### src/rtl/ascii_uart_tx.sv
// ASCII character UART transmitter: small FIFO in front of an 8N1 serializer.
// tx and tx_done are registered, so the line trails the FSM state by one cycle.
module ascii_uart_tx #(
  parameter int CLKS_PER_BIT = 87,
  parameter int FIFO_DEPTH   = 4
) (
  input  logic                         clk,
  input  logic                         rst_n,
  input  logic [7:0]                   in_data,
  input  logic                         in_valid,
  output logic                         in_ready,
  output logic                         tx,
  output logic                         busy,
  output logic [$clog2(FIFO_DEPTH):0]  fifo_count,
  output logic                         tx_done
);

  localparam int CNT_W  = $clog2(CLKS_PER_BIT);
  localparam int PTR_W  = (FIFO_DEPTH > 1) ? $clog2(FIFO_DEPTH) : 1;
  localparam int CNTF_W = $clog2(FIFO_DEPTH) + 1;

  localparam logic [CNT_W-1:0]  BAUD_LAST = CNT_W'(CLKS_PER_BIT - 1);
  localparam logic [CNT_W-1:0]  BAUD_ZERO = {CNT_W{1'b0}};
  localparam logic [CNTF_W-1:0] FIFO_FULL = CNTF_W'(FIFO_DEPTH);
  localparam logic [CNTF_W-1:0] FIFO_ZERO = {CNTF_W{1'b0}};
  localparam logic [PTR_W-1:0]  PTR_LAST  = PTR_W'(FIFO_DEPTH - 1);
  localparam logic [PTR_W-1:0]  PTR_ZERO  = {PTR_W{1'b0}};

  typedef enum logic [1:0] {
    IDLE  = 2'd0,
    START = 2'd1,
    DATA  = 2'd2,
    STOP  = 2'd3
  } state_t;

  state_t              state_r, state_s;
  logic [CNT_W-1:0]    baud_r, baud_s;
  logic [2:0]          bit_r, bit_s;
  logic [7:0]          shift_r, shift_s;
  logic [7:0]          mem_r [FIFO_DEPTH];
  logic [PTR_W-1:0]    wr_ptr_r, rd_ptr_r;
  logic [CNTF_W-1:0]   count_r, count_s;
  logic                push_s, pop_s, tx_s, done_s;
  logic                tx_r, done_r, busy_r, ready_r;
  logic [7:0]          head_s;

  function automatic logic [PTR_W-1:0] ptr_inc(input logic [PTR_W-1:0] ptr);
    return (ptr == PTR_LAST) ? PTR_ZERO : ptr + PTR_W'(1);
  endfunction

  assign push_s     = in_valid & ready_r;
  assign head_s     = mem_r[rd_ptr_r];
  assign in_ready   = ready_r;
  assign tx         = tx_r;
  assign tx_done    = done_r;
  assign busy       = busy_r;
  assign fifo_count = count_r;

  // FIFO storage; flushing is done through the pointers, not the array
  always_ff @(posedge clk) begin
    if (push_s) begin
      mem_r[wr_ptr_r] <= in_data;
    end
  end

  // occupancy after this cycle's push/pop; a simultaneous pair cancels
  always_comb begin
    count_s = count_r;
    case ({push_s, pop_s})
      2'b10:   count_s = count_r + CNTF_W'(1);
      2'b01:   count_s = count_r - CNTF_W'(1);
      default: count_s = count_r;
    endcase
  end

  // serializer next-state, line level and done pulse
  always_comb begin
    state_s = state_r;
    baud_s  = baud_r;
    bit_s   = bit_r;
    shift_s = shift_r;
    pop_s   = 1'b0;
    done_s  = 1'b0;
    tx_s    = 1'b1;
    case (state_r)
      IDLE: begin
        baud_s = BAUD_ZERO;
        if (count_r != FIFO_ZERO) begin
          pop_s   = 1'b1;
          shift_s = head_s;
          bit_s   = 3'd0;
          state_s = START;
        end else begin
          state_s = IDLE;
        end
      end
      START: begin
        tx_s = 1'b0;
        if (baud_r == BAUD_LAST) begin
          baud_s  = BAUD_ZERO;
          state_s = DATA;
        end else begin
          baud_s = baud_r + CNT_W'(1);
        end
      end
      DATA: begin
        tx_s = shift_r[0];
        if (baud_r == BAUD_LAST) begin
          baud_s  = BAUD_ZERO;
          shift_s = {1'b0, shift_r[7:1]};
          if (bit_r == 3'd7) begin
            bit_s   = 3'd0;
            state_s = STOP;
          end else begin
            bit_s = bit_r + 3'd1;
          end
        end else begin
          baud_s = baud_r + CNT_W'(1);
        end
      end
      STOP: begin
        tx_s = 1'b1;
        if (baud_r == BAUD_LAST) begin
          baud_s = BAUD_ZERO;
          done_s = 1'b1;
          // chain straight into the next frame when more data is waiting
          if (count_r != FIFO_ZERO) begin
            pop_s   = 1'b1;
            shift_s = head_s;
            bit_s   = 3'd0;
            state_s = START;
          end else begin
            state_s = IDLE;
          end
        end else begin
          baud_s = baud_r + CNT_W'(1);
        end
      end
      default: begin
        state_s = IDLE;
        baud_s  = BAUD_ZERO;
        bit_s   = 3'd0;
      end
    endcase
  end

  // state, FIFO bookkeeping and registered outputs
  always_ff @(posedge clk or posedge rst_n) begin
    if (rst_n) begin
      state_r  <= IDLE;
      baud_r   <= BAUD_ZERO;
      bit_r    <= 3'd0;
      shift_r  <= 8'h00;
      wr_ptr_r <= PTR_ZERO;
      rd_ptr_r <= PTR_ZERO;
      count_r  <= FIFO_ZERO;
      tx_r     <= 1'b1;
      done_r   <= 1'b0;
      busy_r   <= 1'b0;
      ready_r  <= 1'b1;
    end else begin
      state_r  <= state_s;
      baud_r   <= baud_s;
      bit_r    <= bit_s;
      shift_r  <= shift_s;
      wr_ptr_r <= push_s ? ptr_inc(wr_ptr_r) : wr_ptr_r;
      rd_ptr_r <= pop_s ? ptr_inc(rd_ptr_r) : rd_ptr_r;
      count_r  <= count_s;
      tx_r     <= tx_s;
      done_r   <= done_s;
      busy_r   <= (state_s != IDLE) || (count_s != FIFO_ZERO);
      ready_r  <= (count_s < FIFO_FULL);
    end
  end

endmodule

### config.mk
export PLATFORM = ihp-sg13g2
export DESIGN_NAME = ascii_uart_tx
export DESIGN_NICKNAME = d
export VERILOG_FILES = /design/src/rtl/ascii_uart_tx.sv
export SDC_FILE = /design/constraint.sdc
export NUM_CORES = 1
export LEC_CHECK = 0
export BUFFER_PORTS_ARGS = -buffer_cell sg13g2_buf_2
export CORE_ASPECT_RATIO = 0.75
export CORE_MARGIN = 20
export CORE_UTILIZATION = 42
export DETAILED_ROUTE_END_ITERATION = 8
export PLACE_DENSITY = 0.57
export SETUP_SLACK_MARGIN = 0.05
export SYNTH_ARGS = -nofsm -noshare
export SYNTH_HDL_FRONTEND = slang
export SYNTH_SLANG_ARGS = --single-unit
### constraint.sdc
create_clock -name clk -period 3.25 [get_ports clk]
set_input_delay 0.325 -clock clk [delete_from_list [all_inputs] [get_ports clk]]
set_output_delay 0.325 -clock clk [all_outputs]
set_load 0.05 [all_outputs]
==> results.sh, run 1 <==
export IMPL_worstPathMaxFanout=8
export IMPL_metal2_length_um=3670
export IMPL_seq_area_frac_synth_pct=57.1
export IMPL_rsz0062_at_grt="no"
export IMPL_die_area_um2=23600
export IMPL_grt_pass1_vias=2037
export IMPL_n_antenna_cell=0
export IMPL_cts_sinks=63
export IMPL_cts_resized=0
export IMPL_h_tree_depth=4
export IMPL_synth_comb_area_leader="multiplexers"
export IMPL_grt_max_degree=17
export IMPL_yosys_area_share_simple_pct=11.5
export IMPL_ys_flop_type="dfrbpq_1"
export IMPL_place_gp_congestion=0.467
export IMPL_overflow=0
export IMPL_syn_inst=235
export IMPL_synth_area_leaders="dfrbpq_1, mux2_1, mux4_1"
export IMPL_cts_reportedPaths_clkPinSlew_ns=0.03
export IMPL_violations="fanout limit"
export IMPL_clockBufferDepth=2
export IMPL_cts_made_buffers=17
export IMPL_layout_nets=316
export IMPL_fin_cells=304
export IMPL_root_buffer="buf_4"
export IMPL_metal4WireLength_um=52
export IMPL_dpl_hpwl_um=5590
export IMPL_pin_count=18
export IMPL_total_power_mw=3.02
export IMPL_synth_cell_area_um2=5410
export IMPL_fp_row_count=25
export IMPL_final_common_cell="dfrbpq_1"
export IMPL_start_kind="flop"
export IMPL_setup_ws_ns=1.79
export IMPL_synth_cell_types=33
export IMPL_critPathCaptureType="flop"
export IMPL_die_w_um=171
export IMPL_crit_arrival_ns=1.66
export IMPL_cts_tree="built"
export IMPL_dp_cells=286
export IMPL_final_setup_viol_count=0
export IMPL_wirelength_um=7840
export IMPL_max_slew_margin_pct=78.9
export IMPL_period_minus_slack_ns=1.46
export IMPL_drtIter0Drc=72
export IMPL_power_density_nw_per_um2=491
export IMPL_tns_ns=0
export IMPL_cpPeakStageDelay_ns=0.39
export IMPL_yosysWarnings=1
export IMPL_crit_path_top_delay_cell="nor2b_1"
export IMPL_required_ns=3.45
export IMPL_antenna_found_initial=0
export IMPL_initial_core_util_pct=43.8
export IMPL_hold_class="in2reg"
export IMPL_route_vias_total=1844
export IMPL_syn_to_final_growth_pct=14.0
export IMPL_synth_compound_area_share_pct=4.23
export IMPL_finalMaxSlewViolations=0
export IMPL_grt_pass1_wl_um=12500
export IMPL_synthMuxAreaShare_pct=21.4
export IMPL_p_leak_nw=425
export IMPL_clkLatencyLatePin_ns=0.33
export IMPL_coreArea_um2=12300
export IMPL_drv_fanout=1
export IMPL_die_h_um=138
export IMPL_synth_seq_cells=63
export IMPL_portBuffers=17
export IMPL_crit_chain="buf_1 > nor2b_1 > nor4_1 > mux2_1 > a221oi_1 > xnor2_1"
export IMPL_critical_path_buf_inv_count=1
export IMPL_postCtsSetupBuffers=0
export IMPL_drc_errors=0
export IMPL_worst_pin_slew_ns=0.528
export IMPL_drv_cap=0
export IMPL_cpLargestDelayFamily="simple AND/OR/NAND/NOR gates"
export IMPL_peakVddDrop_v=0.00386
export IMPL_clock_skew_ns=0.00641
export IMPL_drt_pass1_iter_count=4
export IMPL_ctsHoldBuffers=0
export IMPL_synth_area_per_cell_um2=23.0
export IMPL_vias_per_cell=6.07
export IMPL_synth_xor_area_share_pct=3.22
export IMPL_place_ws_ns=1.80
export IMPL_hold_viol=0
export IMPL_path_class="reg2reg"
export IMPL_wl_metal3_um=4120
export IMPL_drt_wirelength_per_cell_um=25.8
export IMPL_synthDominantCellAreaShare_pct=57.1
export IMPL_min_period_over_period_pct=44.9
export IMPL_drive_gt1_share_pct=13.8
export IMPL_well_tap_count=0
export IMPL_yosys_area_top_type="dfrbpq_1"
export IMPL_final_cell_mix="dfrbpq_1, mux2_1, tiehi"
export IMPL_status="finished with violations"
export IMPL_drtAntennaViolNets=0
export IMPL_hold_ws_ns=0.209
export IMPL_fmax_mhz=685
export IMPL_grt_total_usage_pct=4.76
[worst register-to-register path, delay by kind of cell, from the launching register on]
family	cells	stage delay [ns]
xor+xnor	1	0.12
buf+inv	1	0.16
mux	1	0.14
flops	1	0.21
simple gates	2	0.55
compound gates	1	0.15
[Yosys cell counts (3+ instances only)]
master and instances:
a21oi_1 7, dfrbpq_1 63, inv_1 7, mux2_1 47, mux4_1 8, nand2_1 17
nand2b_1 4, nand3_1 3, nor2_1 17, nor2b_1 4, nor3_1 3, nor4_1 5
o21ai_1 8, or3_1 3, xnor2_1 8, xor2_1 4
[stage by stage]
step                      utilization [%]  area, µm²
after detailed placement             46.7       5770
after CTS                            50.0       6160
after global routing                 50.0       6160
after global placement               46.7       5770
final                                50.0       6160
after floorplan                         -       5630
[kinds of logic after synthesis]
logic type,count (synthesis)
other,1
flip-flops,63
AO/OA/AOI/OAI,22
buffers and inverters,14
XOR/XNOR,12
AND/OR/NAND/NOR,68
multiplexers,55
[area by class of cell]
type	count	area, µm²
inverter	7	38.1
multi-input combinational	157	2180
timing repair buffer	27	227
clock buffer	17	392
sequential	63	3090
clock inverter	1	5.44
fill	672	6170
tie	32	232
[report_power, final]
part | internal, mW | switching (mW)
combinational | 0.439 | 0.337
sequential | 1.52 | 0.145
clock | 0.371 | 0.211
total | 2.33 | 0.694
[sequential cells by signal, summed over array words and instances, names as in the netlist]
signal / count
baud_r: 7
tx_done: 1
rd_ptr_r: 2
state_r: 2
fifo_count: 3
in_ready: 1
busy: 1
shift_r: 8
bit_r: 3
mem_r: 32
wr_ptr_r: 2
tx: 1
[path summary, 6_finish.rpt]
path                       startpoint            end  slack, ns  cells after the start
hold / removal             in_data[5]    mem_r[2][5]       0.21                      2
setup reg to reg           state_r[0]  fifo_count[1]       1.79                      6
max in group asynchronous       rst_n             tx       2.45                      4
setup / recovery           state_r[0]  fifo_count[1]       1.79                      6
hold reg to reg            shift_r[6]     shift_r[6]       0.31                      1
min in group asynchronous       rst_n     shift_r[2]       0.31                      2
[per-layer routing]
layer	part of all wire, %	up-vias	global-route usage [%]
Metal4	0.66	0	0
Metal3	53	15	9.33
Metal2	47	829	9.66
Metal5	0	-	0
Metal1	-	1000	-
No activity file was read; power rests on OpenSTA's default activity.
==> run 2, diff against run 1 <==
==> constraint.sdc (replaced) <==
create_clock -name clk -period 1.35 [get_ports clk]
set_input_delay 0.135 -clock clk [delete_from_list [all_inputs] [get_ports clk]]
set_output_delay 0.135 -clock clk [all_outputs]
set_load 0.05 [all_outputs]
==> results.sh, run 2 (same netlist as run 1, synthesis figures left out) <==
export IMPL_wirelength_um=8040
export IMPL_p_comb_share_pct=26.1
export IMPL_clock_skew_ns=0.0113
export IMPL_top_register="mem_r"
export IMPL_cts_made_buffers=17
export IMPL_min_period_over_period_pct=87.0
export IMPL_intPower_mw=5.65
export IMPL_crit_arrival_ns=1.38
export IMPL_vias_per_cell=5.87
export IMPL_swShare_pct=22.9
export IMPL_period_minus_slack_ns=1.17
export IMPL_overflow=0
export IMPL_hold_ws_ns=0.0235
export IMPL_cts_sinks=63
export IMPL_syn_to_final_growth_pct=16.8
export IMPL_final_common_cell="dfrbpq_1"
export IMPL_place_gp_congestion=0.467
export IMPL_status="finished with violations"
export IMPL_critPathCaptureType="flop"
export IMPL_well_tap_count=0
export IMPL_clockBufferDepth=2
export IMPL_worstPathMaxFanout=6
export IMPL_hold_class="in2reg"
export IMPL_clkLatencyLatePin_ns=0.33
export IMPL_max_slew_margin_pct=90.3
export IMPL_drtIter0Drc=81
export IMPL_largest_reg_flops=32
export IMPL_hp_start="in_data[3]"
export IMPL_route_vias_total=1866
export IMPL_cts_reportedPaths_clkPinSlew_ns=0.03
export IMPL_power_density_nw_per_um2=1160
export IMPL_drive_gt1_share_pct=15.4
export IMPL_portBuffers=17
export IMPL_n_antenna_cell=0
export IMPL_drv_cap=0
export IMPL_tns_ns=0
export IMPL_dpl_hpwl_um=5810
export IMPL_fillers=672
export IMPL_rsz0062_at_grt="no"
export IMPL_postCtsSetupBuffers=0
export IMPL_coreArea_um2=12300
export IMPL_p_seq_share_pct=54.9
export IMPL_peakVddDrop_v=0.00709
export IMPL_grt_max_degree=17
export IMPL_reg_top3="mem_r x32, shift_r x8, baud_r x7"
export IMPL_required_ns=1.56
export IMPL_h_tree_depth=4
export IMPL_drt_wirelength_per_cell_um=25.3
export IMPL_final_cell_mix="dfrbpq_1, mux2_1, tiehi, buf_2"
export IMPL_path_class="reg2reg"
export IMPL_min_to="mem_r[3][3]"
export IMPL_grt_pass1_wl_um=12800
export IMPL_drv_fanout=1
export IMPL_grt_pass1_vias=2099
export IMPL_worst_pin_slew_ns=0.244
export IMPL_finalMaxSlewViolations=0
export IMPL_initial_core_util_pct=43.8
export IMPL_drt_pass1_iter_count=4
export IMPL_ff2ff_path_depth=5
export IMPL_grt_total_usage_pct=4.88
export IMPL_die_h_um=138
export IMPL_root_buffer="buf_4"
export IMPL_antenna_found_initial=0
export IMPL_drtAntennaViolNets=0
export IMPL_rrSetupSlack_ns=0.18
export IMPL_die_area_um2=23600
export IMPL_pin_count=18
export IMPL_fin_util_pct=51.2
export IMPL_fp_row_count=25
export IMPL_layout_nets=330
export IMPL_start_kind="flop"
export IMPL_fin_cells=318
export IMPL_fmax_mhz=851
export IMPL_cts_tree="built"
export IMPL_hold_depth=2
export IMPL_r2r_start="baud_r[3]"
export IMPL_die_w_um=171
export IMPL_p_leak_nw=415
export IMPL_switchingPower_mw=1.68
export IMPL_dp_cells=296
export IMPL_violations="fanout limit"
export IMPL_drc_errors=0
export IMPL_final_setup_viol_count=0
export IMPL_timing_rr_end="fifo_count[2]"
export IMPL_hold_viol=0
export IMPL_p_clk_share_pct=19.0
-- run 2: cell count changes in the layout (fill, tap and decap cells not counted) --
cell,before,now
buf_1,10,14
buf_2,17,23
dlygate4sd3_1,0,4
nor3_1,3,2
nor3_2,2,3
-- run 2: per-layer routing --
layer   vias to the layer above  track usage (%)  wire length [µm]
Metal4                        0                0                45
Metal5                        -                0                 0
Metal1                     1029                -                 -
Metal3                        9             9.18              4040
Metal2                      828             10.4              3950
-- run 2: cell type report --
class	count	area (µm²)	share of cell area (%)
inverter	7	38.1	0.603
multi-input combinational	157	2190	34.7
timing repair buffer	41	376	5.94
clock buffer	17	392	6.20
tie	32	232	3.67
sequential	63	3090	48.8
clock inverter	1	5.44	0.0861
-- run 2: how the worst max path moves through the flow --
stage / start / end / slack (ns) / cells after the start
floorplan: fifo_count[0] / shift_r[0] / 0.09 / 5
global placement: baud_r[3] / in_ready / 0.17 / 5
detailed placement: fifo_count[1] / shift_r[1] / 0.17 / 4
CTS: fifo_count[1] / shift_r[1] / 0.16 / 4
global route: baud_r[2] / in_ready / 0.07 / 5
finish: baud_r[3] / fifo_count[2] / 0.18 / 5
-- run 2: power by group through the flow --
stage / Combinational (mW) / Clock, mW / Sequential (mW)
CTS: 1.93 / 1.42 / 4.02
detailed placement: 1.91 / 0 / 4.04
floorplan: 1.54 / 0 / 3.98
global placement: 1.88 / 0 / 4.04
finish: 1.91 / 1.39 / 4.02
global route: 2.09 / 1.51 / 4.09
-- run 2: repair_timing --
item                                    in CTS  in global routing
gates resized for setup                      0                  1
hold buffers                                 0                  4
endpoints found under the hold margin        0                  6
endpoints found under the setup margin       0                  4
-- run 2: worst max-delay path, stage by stage (launching register included) --
cell	delay, ns
dfrbpq_1	0.20
nand2b_2	0.15
nor4_2	0.24
a21oi_2	0.17
nor4_1	0.20
nor4_1	0.09
-- run 2: per-stage QoR --
step | worst slack, ns | power (mW) | cell area, µm²
4_1_cts | 0.165 | 7.37 | 6250
6_report | 0.175 | 7.33 | 6320
5_1_grt | 0.0686 | 7.69 | 6320
2_1_floorplan | 0.0873 | 5.52 | 5630
3_3_place_gp | 0.165 | 5.92 | 5850
3_5_place_dp | 0.171 | 5.96 | 5850
